$ cat src/rtl/seq_multop.sv
// ============================================================================
// Module   : seq_multop
// Brief    : Shift-and-add unsigned WIDTH x WIDTH multiplier, one multiplier
//            bit per clock, start/busy/done handshake. Optional macro
//            SEQ_MULTOP_EARLY_EXIT_EN finishes once no multiplier bits remain.
// Revision : 1.0 - initial release
// ============================================================================
`default_nettype none

module seq_multop #(
  parameter int WIDTH = 4
) (
  input  logic             clk,
  input  logic             rst_n,
  input  logic             start,
  input  logic [WIDTH-1:0] A,
  input  logic [WIDTH-1:0] B,
  output logic             busy,
  output logic             done,
  output logic [WIDTH-1:0] out,
  output logic [WIDTH-1:0] hi,
  output logic             carry
);

  localparam int               c_CNT_W = $clog2(WIDTH + 1);
  localparam logic [c_CNT_W-1:0] c_LAST = c_CNT_W'(WIDTH);

  typedef enum logic [0:0] {
    S_IDLE = 1'b0,
    S_RUN  = 1'b1
  } state_t;

  state_t               r_state;
  state_t               w_state_next;
  logic                 w_accept;
  logic                 w_finish;
  logic                 w_last;

  logic [2*WIDTH-1:0]   r_mcand;
  logic [WIDTH-1:0]     r_mplier;
  logic [2*WIDTH-1:0]   r_acc;
  logic [c_CNT_W-1:0]   r_cnt;

  logic [2*WIDTH-1:0]   w_acc_next;
  logic [WIDTH-1:0]     w_mplier_shr;
  logic [c_CNT_W-1:0]   w_cnt_next;

  logic                 r_done;
  logic [WIDTH-1:0]     r_out;
  logic [WIDTH-1:0]     r_hi;
  logic                 r_carry;

  assign w_acc_next   = r_acc + (r_mplier[0] ? r_mcand : '0);
  assign w_mplier_shr = r_mplier >> 1;
  assign w_cnt_next   = r_cnt + c_CNT_W'(1);

`ifdef SEQ_MULTOP_EARLY_EXIT_EN
  // Stop as soon as the remaining multiplier bits cannot contribute.
  assign w_last = (w_cnt_next == c_LAST) || (w_mplier_shr == '0);
`else
  assign w_last = (w_cnt_next == c_LAST);
`endif

  always_ff @(posedge clk or negedge rst_n) begin
    if (!rst_n) begin
      r_state <= S_IDLE;
    end else begin
      r_state <= w_state_next;
    end
  end

  always_comb begin
    w_state_next = r_state;
    w_accept     = 1'b0;
    w_finish     = 1'b0;
    case (r_state)
      S_IDLE: begin
        if (start) begin
          w_state_next = S_RUN;
          w_accept     = 1'b1;
        end
      end
      S_RUN: begin
        if (w_last) begin
          w_state_next = S_IDLE;
          w_finish     = 1'b1;
        end
      end
      default: begin
        w_state_next = S_IDLE;
      end
    endcase
  end

  always_ff @(posedge clk or negedge rst_n) begin
    if (!rst_n) begin
      r_mcand  <= '0;
      r_mplier <= '0;
      r_acc    <= '0;
      r_cnt    <= '0;
    end else if (w_accept) begin
      r_mcand  <= {{WIDTH{1'b0}}, A};
      r_mplier <= B;
      r_acc    <= '0;
      r_cnt    <= '0;
    end else if (r_state == S_RUN) begin
      r_acc    <= w_acc_next;
      r_mcand  <= r_mcand << 1;
      r_mplier <= w_mplier_shr;
      r_cnt    <= w_cnt_next;
    end
  end

  // Results persist until the next finishing edge, even across a new start.
  always_ff @(posedge clk or negedge rst_n) begin
    if (!rst_n) begin
      r_done  <= 1'b0;
      r_out   <= '0;
      r_hi    <= '0;
      r_carry <= 1'b0;
    end else begin
      r_done <= w_finish;
      if (w_finish) begin
        r_out   <= w_acc_next[WIDTH-1:0];
        r_hi    <= w_acc_next[2*WIDTH-1:WIDTH];
        r_carry <= |w_acc_next[2*WIDTH-1:WIDTH];
      end
    end
  end

  assign busy  = (r_state == S_RUN);
  assign done  = r_done;
  assign out   = r_out;
  assign hi    = r_hi;
  assign carry = r_carry;

endmodule

`default_nettype wire

$ cat config.mk
export PLATFORM = asap7
export DESIGN_NAME = seq_multop
export DESIGN_NICKNAME = d
export VERILOG_FILES = /design/src/rtl/seq_multop.sv
export SDC_FILE = /design/constraint.sdc
export NUM_CORES = 1
export LEC_CHECK = 0
export BUFFER_PORTS_ARGS = -buffer_cell BUFx4_ASAP7_75t_R
export CAP_MARGIN = 20
export CORE_ASPECT_RATIO = 2
export CORE_MARGIN = 1
export CORE_UTILIZATION = 54
export CORNER = BC
export CTS_CLUSTER_SIZE = 10
export DETAILED_ROUTE_END_ITERATION = 16
export PLACE_DENSITY_LB_ADDON = 0.2
export SYNTH_ARGS = -nofsm -noshare
export SYNTH_HDL_FRONTEND = slang
export SYNTH_SLANG_ARGS = --single-unit
export TNS_END_PERCENT = 5
$ cat constraint.sdc
# times in ps, capacitances in fF
create_clock -name clk -period 300 [get_ports clk]
set_clock_uncertainty 20 [all_clocks]
set_input_delay 30 -clock clk [delete_from_list [all_inputs] [get_ports clk]]
set_output_delay 30 -clock clk [all_outputs]
set_load 0.5 [all_outputs]
==> PnR_summary.wiki, run 1 <==
{| class="wikitable"
! Metric !! Value
|-
| Buffer count from post-CTS setup fixing || 0
|-
| Max_cap viols || 0
|-
| WL/cell || approximately 1.6 um
|-
| Hpwl dp || 421 um
|-
| Count of inserted antenna diode cells || 0
|-
| Setup-failing EPs final || 0
|-
| Die boundary height || 12.8 um
|-
| IR Drop Worst-Case VDD || 11.0 mV
|-
| Row Count || 39
|-
| Worst hold stages || 4
|-
| GRT M3 Usage || 0.196
|-
| DRC marker count from the first detailed-route iteration || 100
|-
| M4 demand-to-capacity share in global routing || 0.0212
|-
| Relative slew margins || 0.629
|-
| Share of Yosys cell area claimed by the top area cell type || 0.412
|-
| Clock tree sinks || 34
|-
| Area of the die || 94.3 sq um
|-
| Pin slew with the least headroom to its limit || 119 ps
|-
| Power density relative to cell area || 27100 nW/um^2
|-
| Number of instances in the synthesized netlist || 221
|-
| Worst reg2reg path startpoint || r_acc[0]
|-
| Worst setup slack for register-to-register paths || 17 ps
|-
| PostCTS Resize Cnt || 0
|-
| Number of global-route vias before repair || 2143
|-
| Number of warnings printed during yosys synthesis || 1
|-
| Root buffer selected by CTS || BUFx2_ASAP7_75t_R
|-
| Proportion of synthesized chip area in sequential cells || 0.412
|-
| Fmax || 3530 MHz
|-
| Hold Vio Cnt, Final || 0
|-
| Final critical path time including I/O delays and setup || 283 ps
|-
| Worst setup SP type || flop
|-
| Width of the chip || roughly 7.4 um
|-
| Reg2reg end || carry
|-
| CTS Hold Bufs || 9
|-
| TritonCTS clock tree || built
|-
| Wire length of the first global-routing pass || 931 um
|-
| Critical path class || flop to flop
|-
| Pin count of the biggest net entering global routing || 35
|-
| Number of nets still failing antenna checks after routing || 0
|-
| Unrepaired setup endpoints after global routing || false
|-
| Distinct cell type count of the synthesized netlist || 36
|-
| Class of the worst hold path || primary input to flop
|-
| Final Net Count || 294
|-
| Number of vias in the routed layout || 2164
|-
| Count of buffers inserted at the top-level ports || 21
|-
| Overall track demand over capacity in global routing || 0.0796
|-
| Global-route track usage on M2 || 0.133
|-
| Static leakage || roughly 19 nW
|-
| Type of destination of the critical path || flop
|-
| Depth of the worst register-to-register path || 9
|-
| Biggest area consumer among synthesized cells || DFFASRHQNx1_ASAP7_75t_R
|-
| Result of the run || complete, no violations
|-
| Max-slew violation count || 0
|-
| CP required || 307 ps
|-
| Area of the mapped netlist || 31.3 sq um
|-
| Htree depth || 2
|-
| Total congestion overflow after global routing || 0
|-
| Clock Latency Late Sink || 39 ps
|-
| Buffer depth of the longest clock path || 2
|-
| Core region area || 56.3 sq um
|-
| Fraction of final layout cells with drive strength greater than 1 || 0.339
|-
| Final routed DRC violation total || 0
|-
| Effective utilization at floorplan || 0.556
|-
| Data arrival time of the critical path || 290 ps
|-
| Period Utilization, post-route || 0.944
|-
| Final core area utilization || 0.666
|-
| Pre-Repair DR Iteration Count || 4
|-
| Top Usage Layer GRT || M3
|-
| Number of clock buffers inserted by TritonCTS || 5
|-
| Final wirelength || 567 um
|-
| Number of I/O pins || 22
|-
| Largest cells by area after synthesis || DFFASRHQNx1_ASAP7_75t_R (41%), AO21x1_ASAP7_75t_R (5.3%), NAND2x1_ASAP7_75t_R (4.2%), XNOR2x2_ASAP7_75t_R (4.1%), INVx1_ASAP7_75t_R (3.8%)
|-
| Hold Crit Start || B[0]
|-
| Seq cells post-synth || 34
|-
| Area grow syn2layout || 19.8%
|-
| Largest fanout on the critical path || 5
|-
| Register clock-pin slew on the reported worst setup and hold paths || 25 ps
|-
| # fillers || 340
|-
| Terminating pin of the worst hold path || r_mplier[0]
|-
| Hold slack || 2.45 ps
|-
| Average size of a mapped cell || roughly 0.14 sq um
|-
| Routability congestion estimate from global placement || about 0.51
|-
| Average via count per standard cell || 5.99
|}
[worst max-delay path: stages (launching register included)]
cell and delay [ps]:
DFFASRHQNx1_ASAP7_75t_R 54, OR3x1_ASAP7_75t_R 30, FAx1_ASAP7_75t_R 24, INVx1_ASAP7_75t_R 18, AO21x1_ASAP7_75t_R 18, AO221x2_ASAP7_75t_R 32, NAND2x1_ASAP7_75t_R 11, XNOR2x2_ASAP7_75t_R 28
NAND2x1_ASAP7_75t_R 13, OA31x2_ASAP7_75t_R 21
[layer usage]
layer / part of all wire / wire length [um] / up-vias
M1: - / - / 824
M2: 0.30 / 169 / 1248
M3: 0.62 / 350 / 67
M4: 0.048 / 27 / 25
M5: 0.035 / 20 / 0
M6: 0 / 0 / 0
M7: 0 / 0 / -
[flip-flops by register name, summed over array words and instances, names as in the netlist]
register and cells:
r_acc 8, r_mcand 8, hi 4, out 4, r_mplier 4, r_cnt 3
busy 1, carry 1, done 1
[report_power, final]
group	switching [mW]	leakage, nW	internal [mW]
clock	0.0645	0.397	0.0287
combinational	0.250	14.3	0.309
sequential	0.0977	3.86	0.268
[worst max-delay path by stage]
stage             to        start
2_1_floorplan  carry  r_mplier[0]
3_3_place_gp   carry     r_acc[0]
3_5_place_dp   carry     r_acc[0]
4_1_cts        carry     r_acc[0]
5_1_grt        carry     r_acc[0]
6_report       carry     r_acc[0]
[synth_stat cells]
cell	number
OA22x2_ASAP7_75t_R	1
OA211x2_ASAP7_75t_R	8
AO31x2_ASAP7_75t_R	1
NAND3x1_ASAP7_75t_R	1
MAJx2_ASAP7_75t_R	2
FAx1_ASAP7_75t_R	1
BUFx6f_ASAP7_75t_R	4
OR4x1_ASAP7_75t_R	5
OR3x1_ASAP7_75t_R	8
XNOR2x1_ASAP7_75t_R	2
AOI21x1_ASAP7_75t_R	9
OAI22x1_ASAP7_75t_R	3
AO32x1_ASAP7_75t_R	2
DFFASRHQNx1_ASAP7_75t_R	34
OR2x2_ASAP7_75t_R	7
NAND2x1_ASAP7_75t_R	15
AO221x1_ASAP7_75t_R	2
BUFx3_ASAP7_75t_R	3
AO221x2_ASAP7_75t_R	1
XNOR2x2_ASAP7_75t_R	8
AND3x1_ASAP7_75t_R	7
OAI21x1_ASAP7_75t_R	9
AO21x1_ASAP7_75t_R	19
OA21x2_ASAP7_75t_R	7
OA33x2_ASAP7_75t_R	1
BUFx2_ASAP7_75t_R	8
AOI221x1_ASAP7_75t_R	1
INVx1_ASAP7_75t_R	27
BUFx5_ASAP7_75t_R	1
OA31x2_ASAP7_75t_R	1
AO22x1_ASAP7_75t_R	1
INVx2_ASAP7_75t_R	1
XOR2x2_ASAP7_75t_R	3
NOR2x1_ASAP7_75t_R	8
AND2x2_ASAP7_75t_R	9
TIEHIx1_ASAP7_75t_R	1
[through the flow]
stage | worst slack, ps | setup TNS (ps) | instances | total power [mW] | cell area [sq um]
after floorplan | -2.45 | -2.45 | 254 | 0.872 | 33.0
after global placement | 25.3 | 0 | 343 | 0.921 | 36.2
after detailed placement | 21.5 | 0 | 343 | 0.927 | 36.2
after CTS | 17.5 | 0 | 360 | 1.02 | 37.4
after global routing | 9.91 | 0 | 361 | 1.05 | 37.5
final | 16.7 | 0 | 361 | 1.02 | 37.5
[placed cells by master, fill, tap and decap left out, drive strengths merged, types with 8 or more instances in the layout]
cell	n
AND2	9
AOI21	9
DFFASRHQN	34
OR3	8
BUF	42
OA211	8
XNOR2	10
NAND2	15
TIEHI	34
INV	31
NOR2	8
OAI21	9
AO21	19
[final cells by class]
cell class / count / area (sq um) / share of cell area
clock buffers: 5 / 0.365 / 0.00972
clock inverters: 3 / 0.248 / 0.00661
inverters: 28 / 1.24 / 0.0330
multi-input cells: 142 / 15.6 / 0.416
flip-flops and latches: 34 / 12.9 / 0.344
well taps: 78 / 2.27 / 0.0607
tie cells: 34 / 1.49 / 0.0397
repair buffers: 37 / 3.40 / 0.0906
[cells by family after synthesis]
| family | after synthesis | share of synthesized area |
|---|---|---|
| AOI/OAI and AO/OA | 66 | 0.243 |
| and+or+nand+nor | 60 | 0.172 |
| other | 1 | 0.00140 |
| buffers and inverters | 44 | 0.0890 |
| xor gates and xnor gates | 13 | 0.0675 |
| adders and majority gates | 3 | 0.0149 |
| DFF | 34 | 0.412 |
Note: power is estimated with default switching activity, not from simulation.
==> inputs of run 2 (changes only) <==
- MAX_ROUTING_LAYER: unset -> M5
==> run 2 against run 1 <==
Net effect:
- total power down 0.28%
- flip-flop and latch count unchanged
- count of clock-buffer cells in the layout unchanged
- via count down 1.4%
- hold slack worse by 0.36 ps
- cell area unchanged
- global-route usage up 2.7 points
- sequential power about the same
==> PnR_summary.wiki, run 2 (same netlist as run 1, synthesis figures left out) <==
{| class="wikitable"
! Metric !! Value
|-
| Combinational group share of total power || 0.548 (about the same)
|-
| WL/cell || 1.55 um (-1.2%)
|-
| Result of the run || complete, no violations
|-
| TritonCTS clock tree || built
|-
| Clock Latency Late Sink || 40 ps (about the same)
|-
| Unrepaired setup endpoints after global routing || false
|-
| Cell-by-cell listing of the critical path || OR3x1, FAx1, INVx1, AO21x1, AO221x2, NAND2x1, XNOR2x2, NAND2x1, OA31x2
|-
| Worst path depth || 9 (unchanged)
|-
| Cell mode on critical path || NAND2x1_ASAP7_75t_R
|-
| Count of inserted antenna diode cells || 0 (unchanged)
|-
| Largest incremental delay on the critical path || 54 ps (about the same)
|-
| Type of destination of the critical path || flop
|-
| # fillers || 327 (-3.8%)
|-
| Core region area || 56.3 sq um (unchanged)
|-
| Number of vias in the routed layout || 2134 (-1.4%)
|-
| Period Utilization, post-route || 0.946 (+0.00118)
|-
| Overall track demand over capacity in global routing || 0.106 (+0.0268)
|-
| Final Net Count || 294 (unchanged)
|-
| Effective utilization at floorplan || 0.556 (unchanged)
|-
| Worst reg2reg path startpoint || r_acc[0]
|-
| Area of the die || 94.3 sq um (unchanged)
|-
| Fraction of final layout cells with drive strength greater than 1 || 0.339 (unchanged)
|-
| DRC marker count from the first detailed-route iteration || 77 (-23%)
|-
| Master of the slowest instance on the critical path || DFFASRHQNx1_ASAP7_75t_R
|-
| Data arrival time of the critical path || 291 ps (about the same)
|-
| Die boundary height || 12.8 um (unchanged)
|-
| Final critical path time including I/O delays and setup || 284 ps (+0.355 ps)
|-
| Largest fanout on the critical path || 5 (unchanged)
|-
| Final wirelength || 560 um (-1.2%)
|-
| Number of clock buffers inserted by TritonCTS || 5 (unchanged)
|-
| Registers with the most flip-flops || r_acc x8, r_mcand x8
|-
| Htree depth || 2 (unchanged)
|-
| Launching element of the worst setup path || r_acc[0]
|-
| Root buffer selected by CTS || BUFx2_ASAP7_75t_R
|-
| Final routed DRC violation total || 0 (unchanged)
|-
| Pin slew with the least headroom to its limit || 120 ps (+1.88 ps)
|-
| Net Sw Power || 0.409 mW (-0.67%)
|-
| Total area of multi-input combinational cells || 15.6 sq um (unchanged)
|-
| Power density relative to cell area || 27100 nW/um^2 (-0.28%)
|-
| Final sum of negative setup slack || 0 ps (unchanged)
|-
| Fmax || 3530 MHz (-0.13%)
|-
| Average via count per standard cell || 5.91 (-1.4%)
|-
| Proportion of total power due to net switching || 0.403 (-0.00158)
|-
| Hpwl dp || 411 um (-2.6%)
|-
| Routability congestion estimate from global placement || 0.536 (+5.3%)
|-
| Depth of the worst register-to-register path || 9 (unchanged)
|-
| Internal power component || 0.606 mW (about the same)
|-
| Critical path class || flop to flop
|-
| Buffer and inverter count on the worst path || 1 (unchanged)
|-
| Max_cap viols || 0 (unchanged)
|-
| Pin count of the biggest net entering global routing || 35 (unchanged)
|-
| Clock tree sinks || 34 (unchanged)
|-
| Wire length of the first global-routing pass || 954 um (+2.5%)
|-
| Hold Vio Cnt, Final || 0 (unchanged)
|-
| Number of I/O pins || 22 (unchanged)
|-
| Timing endpoint of the critical path || carry
|-
| Total congestion overflow after global routing || 0 (unchanged)
|-
| Class of the worst hold path || primary input to flop
|-
| Number of global-route vias before repair || 2115 (-1.3%)
|-
| Worst setup SP type || flop
|-
| Width of the chip || 7.38 um (unchanged)
|-
| Number of nets still failing antenna checks after routing || 0 (unchanged)
|-
| IR Drop Worst-Case VDD || 11.0 mV (+0.78%)
|-
| Row Count || 39 (unchanged)
|-
| Reg2reg end || carry
|-
| Fraction of power consumed by sequential logic || 0.359 (about the same)
|-
| Count of buffers inserted at the top-level ports || 21 (unchanged)
|-
| Static leakage || 18.6 nW (unchanged)
|-
| Max-slew violation count || 0 (unchanged)
|-
| Pre-Repair DR Iteration Count || 3 (-1)
|-
| Setup-failing EPs final || 0 (unchanged)
|-
| CP required || 308 ps (about the same)
|-
| Area grow syn2layout || 19.8% (unchanged)
|-
| Highest-count cells in the layout ignoring fill and taps || DFFASRHQNx1_ASAP7_75t_R (34), TIEHIx1_ASAP7_75t_R (34), INVx1_ASAP7_75t_R (27)
|-
| Register area || 12.9 sq um (unchanged)
|-
| Buffer depth of the longest clock path || 2 (unchanged)
|-
| Overall Power || 1.01 mW (-0.28%)
|-
| Crit path max-delay family || compound AO/OA/AOI/OAI gates
|-
| Share of power burned in the clock network || 0.092 (about the same)
|-
| Relative slew margins || 0.623 (-0.00588)
|-
| Register clock-pin slew on the reported worst setup and hold paths || 25 ps (about the same)
|-
| Worst setup slack for register-to-register paths || 16 ps (about the same)
|}
run 2: cell counts in the layout (fill, tap and decap cells not counted):
Identical to the previous run, type by type.
run 2: worst min path at each step:
| stage | endpoint | slack (ps) | startpoint | depth (start not counted) |
|---|---|---|---|---|
| finish | r_mplier[0] | 2 | B[0] | 4 |
| global route | r_mplier[0] | 0.8 | B[0] | 4 |
| CTS | r_mplier[0] | 1 | B[0] | 4 |
| detailed placement | r_mplier[1] | 18 | r_mplier[2] | 1 |
| global placement | r_mplier[1] | 18 | r_mplier[2] | 1 |
| floorplan | busy | -7 | rst_n | 0 |
run 2: area by class of cell:
class                   count  area share
tie cells                  34      0.0397
inverters                  28      0.0330
well taps                  78      0.0607
clock buffers               5     0.00972
clock inverters             3     0.00661
repair buffers             37      0.0906
multi-input cells         142       0.416
flip-flops and latches     34       0.344
run 2: timing repair:
item                                   4_1_cts  5_1_grt
setup buffers                                0        0
resized for setup                            0        0
endpoints found under the hold margin       44        0
setup endpoints to repair                    0        0
hold buffers                                10        0
run 2: power by group through the flow:
| stage | Sequential (mW) | Combinational [mW] | Clock, mW |
|---|---|---|---|
| after CTS | 0.365 | 0.558 | 0.0958 |
| after global routing | 0.371 | 0.582 | 0.100 |
| after floorplan | 0.327 | 0.545 | 0 |
| after global placement | 0.370 | 0.551 | 0 |
| final | 0.365 | 0.556 | 0.0937 |
| after detailed placement | 0.371 | 0.554 | 0 |
run 2: through the flow:
| stage | cell area (sq um) | util | hold slack, ps | worst slack (ps) | instances |
|---|---|---|---|---|---|
| after global placement | 36.2 | 0.642 | 17.6 | 25.2 | 343 |
| final | 37.5 | 0.666 | 2.09 | 16.3 | 361 |
| after global routing | 37.5 | 0.666 | 0.837 | 7.60 | 361 |
| after detailed placement | 36.2 | 0.642 | 18.0 | 21.5 | 343 |
| after CTS | 37.5 | 0.666 | 1.01 | 17.9 | 361 |
| after floorplan | 33.0 | - | -6.90 | -2.45 | 254 |
run 2: layer usage:
metal / track usage / wire, um
M5: 0.0334 / 22
M3: 0.193 / 348
M4: 0.0199 / 28
M7: - / 0
M2: 0.144 / 161
M6: - / 0
run 2: worst register-to-register path: cells and delay by family (launching register included):
kind | cells | stage delay [ps]
xor gates and xnor gates | 1 | 28
adders and majority gates | 1 | 24
and+or+nand+nor | 3 | 56
buffers and inverters | 1 | 18
AOI/OAI and AO/OA | 3 | 72
DFF | 1 | 54
==> inputs of run 3 (changes only) <==
--- a/config.mk
+++ b/config.mk
@@ -11,3 +11,3 @@
 export CORE_MARGIN = 1
-export CORE_UTILIZATION = 54
+export CORE_UTILIZATION = 45
 export CORNER = BC
--- a/constraint.sdc
+++ b/constraint.sdc
@@ -5,2 +5,2 @@
 set_output_delay 30 -clock clk [all_outputs]
-set_load 0.5 [all_outputs]
+set_load 1 [all_outputs]
==> run 3 against run 2 <==
Net effect:
- sequential share of layout area shrank 0.71 points
- total power increased by 6.3%
- clock power rose by 50%
- wire length increased by 2.9%
- die area is 16% higher
- critical path type unchanged
- utilization shrank 10 points
- cell area is 2.1% higher
- register-to-register slack got worse by 7 ps
- flip-flop and latch count stayed put
==> PnR_summary.wiki, run 3 (same netlist as run 1, synthesis figures left out) <==
{| class="wikitable"
! Metric !! Value
|-
| Htree depth || 2 (unchanged)
|-
| Least setup slack across all paths after layout || 9.44 ps (-6.90 ps)
|-
| Relative slew margins || 0.655 (+0.0311)
|-
| Combinational group share of total power || 0.534 (-0.014)
|-
| Depth of the worst register-to-register path || 9 (unchanged)
|-
| Buffer depth of the longest clock path || 2 (unchanged)
|-
| Area of the die || 109 sq um (+16%)
|-
| Pin count of the biggest net entering global routing || 35 (unchanged)
|-
| Final routed DRC violation total || 0 (unchanged)
|-
| M2 layer wirelength in the final routing || 180 um (+12%)
|-
| Fmax || 3440 MHz (-2.4%)
|-
| Root buffer selected by CTS || BUFx4_ASAP7_75t_R
|-
| Count of buffers inserted at the top-level ports || 21 (unchanged)
|-
| Buffer count from post-CTS setup fixing || 0 (unchanged)
|-
| Hpwl dp || 435 um (+6.0%)
|-
| DR WL M4 || 29 um (+3.6%)
|-
| Highest-count cells in the layout ignoring fill and taps || DFFASRHQNx1_ASAP7_75t_R (34), TIEHIx1_ASAP7_75t_R (34), INVx1_ASAP7_75t_R (27)
|-
| Worst reg2reg path startpoint || r_mplier[0]
|-
| Internal power component || 0.669 mW (+10%)
|-
| Type of destination of the critical path || flop
|-
| Timing endpoint of the critical path || carry
|-
| Final wirelength || 576 um (+2.9%)
|-
| Number of vias in the routed layout || 2108 (-1.2%)
|-
| Fraction of power consumed by sequential logic || 0.335 (-0.024)
|-
| Number of clock buffers inserted by TritonCTS || 5 (unchanged)
|-
| Clock tree sinks || 34 (unchanged)
|-
| Wire length of the first global-routing pass || 961 um (+0.73%)
|-
| Final critical path time including I/O delays and setup || 291 ps (+6.90 ps)
|-
| Number of I/O pins || 22 (unchanged)
|-
| Wire length on M3 || 338 um (-2.9%)
|-
| Share of power burned in the clock network || 0.131 (+0.039)
|-
| WL/cell || 1.56 um (+0.36%)
|-
| Cell-by-cell listing of the critical path || OR3x1, FAx1, INVx1, AO21x1, AO221x2, NAND2x1, XNOR2x2, NAND2x1, OA31x2
|-
| Effective utilization at floorplan || 0.462 (-0.0938)
|-
| DRC marker count from the first detailed-route iteration || 47 (-39%)
|-
| TritonCTS clock tree || built
|-
| Power density relative to cell area || 28200 nW/um^2 (+4.2%)
|-
| Clock Latency Late Sink || 41 ps (about the same)
|-
| Width of the chip || 7.90 um (+7.0%)
|-
| Registers with the most flip-flops || r_acc x8, r_mcand x8
|-
| Period Utilization, post-route || 0.969 (+0.0230)
|-
| Setup-failing EPs final || 0 (unchanged)
|-
| Hold Vio Cnt, Final || 0 (unchanged)
|-
| Area grow syn2layout || 22.3%
|-
| Max_cap viols || 0 (unchanged)
|-
| Post-Place Setup Slack || 13.2 ps (-8.31 ps)
|-
| Static leakage || 19.3 nW (+3.6%)
|-
| Largest fanout on the critical path || 7 (+2)
|-
| Master of the slowest instance on the critical path || DFFASRHQNx1_ASAP7_75t_R
|-
| CP required || 308 ps (about the same)
|-
| Fraction of final layout cells with drive strength greater than 1 || 0.342 (+0.00233)
|-
| Launching element of the worst setup path || r_mplier[0]
|-
| Number of global-route vias before repair || 2056 (-2.8%)
|-
| Total congestion overflow after global routing || 0 (unchanged)
|-
| Placed standard-cell area || 36.7 sq um (+1.4%)
|-
| Die boundary height || 13.8 um (+8.1%)
|-
| Overall Power || 1.08 mW (+6.3%)
|-
| Worst hold stages || 3 (-1)
|-
| Cell mode on critical path || NAND2x1_ASAP7_75t_R
|-
| Post-layout instance area || 38.3 sq um (+2.1%)
|-
| Routability congestion estimate from global placement || 0.513 (-4.3%)
|-
| Overall track demand over capacity in global routing || 0.0936 (-0.0127)
|-
| Worst setup SP type || flop
|-
| Row Count || 43 (+10%)
|-
| Class of the worst hold path || primary input to flop
|-
| IR Drop Worst-Case VDD || 12.3 mV (+11%)
|-
| Unrepaired setup endpoints after global routing || false
|-
| Pre-Repair DR Iteration Count || 4 (+1)
|-
| Count of inserted antenna diode cells || 0 (unchanged)
|-
| Reg2reg end || carry
|-
| Average via count per standard cell || 5.70 (-3.6%)
|-
| Register clock-pin slew on the reported worst setup and hold paths || 15 ps (-10 ps)
|-
| Max-slew violation count || 0 (unchanged)
|-
| Core region area || 67.7 sq um (+20%)
|-
| Pin slew with the least headroom to its limit || 111 ps (-9.97 ps)
|-
| Net Sw Power || 0.411 mW (+0.30%)
|-
| Result of the run || complete, no violations
|-
| Largest incremental delay on the critical path || 58 ps (+4 ps)
|-
| Worst setup slack for register-to-register paths || 9 ps (-7 ps)
|-
| Number of nets still failing antenna checks after routing || 0 (unchanged)
|-
| Final sum of negative setup slack || 0 ps (unchanged)
|-
| Data arrival time of the critical path || 298 ps (+7 ps)
|-
| Final core area utilization || 0.565 (-0.101)
|-
| Final Net Count || 296 (+0.68%)
|-
| Critical path class || flop to flop
|-
| Proportion of total power due to net switching || 0.380 (-0.0229)
|}
[run 3: cell types whose count changed in the layout (fill, tap and decap cells not counted)]
cell                delta
INVx3_ASAP7_75t_R      -1
BUFx12_ASAP7_75t_R     +2
BUFx2_ASAP7_75t_R      -6
BUFx4_ASAP7_75t_R      +5
BUFx3_ASAP7_75t_R      +3
INVx4_ASAP7_75t_R      -2
[run 3: metal layers]
layer | share of wire | GRT usage | vias to the layer above
M5 | 0.047 | 0.0343 | 0
M6 | 0 | - | 0
M2 | 0.31 | 0.136 | 1179
M7 | 0 | - | -
M3 | 0.59 | 0.162 | 80
M4 | 0.050 | 0.0139 | 22
M1 | - | - | 827
[run 3: how the worst min path moves through the flow]
stage               slack (ps)          end         from
detailed placement          18  r_mplier[1]  r_mplier[2]
global placement            18  r_mplier[1]  r_mplier[2]
finish                     0.9   r_mcand[7]        start
floorplan                   -7         busy        rst_n
global route              0.06   r_mcand[7]        start
CTS                       0.02   r_mcand[7]        start
[run 3: critical path: cells and delay by family (launching register included)]
family                     cells  cell delay (ps)
adders and majority gates      1               24
buffers and inverters          1               18
DFF                            1               58
and+or+nand+nor                3               57
AOI/OAI and AO/OA              3               71
xor gates and xnor gates       1               28
[run 3: through the flow]
| step | hold slack [ps] | instances |
|---|---|---|
| 6_report | 0.945 | 370 |
| 5_1_grt | 0.0590 | 370 |
| 4_1_cts | 0.0157 | 370 |
| 3_5_place_dp | 18.3 | 354 |
| 3_3_place_gp | 17.5 | 354 |
| 2_1_floorplan | -6.90 | 254 |
[run 3: power by group through the flow]
stage | Clock (mW) | Sequential, mW | Combinational (mW)
after floorplan | 0 | 0.327 | 0.550
after global placement | 0 | 0.366 | 0.572
after detailed placement | 0 | 0.367 | 0.575
after CTS | 0.143 | 0.363 | 0.579
after global routing | 0.149 | 0.369 | 0.603
final | 0.141 | 0.362 | 0.576
[run 3: repair_timing]
item,4_1_cts,5_1_grt
endpoints found under the hold margin,41,0
hold buffers,9,0
gates resized for setup,0,0
setup endpoints to repair,0,0
[run 3: layout make-up]
| cell class | instances | area [sq um] |
|---|---|---|
| tap | 86 | 2.51 |
| clock buffer | 7 | 0.977 |
| timing repair buffer | 39 | 3.59 |
| inverter | 28 | 1.24 |
| tie | 34 | 1.49 |
| sequential | 34 | 12.9 |
| multi-input combinational | 142 | 15.6 |
| fill | 382 | 29.4 |
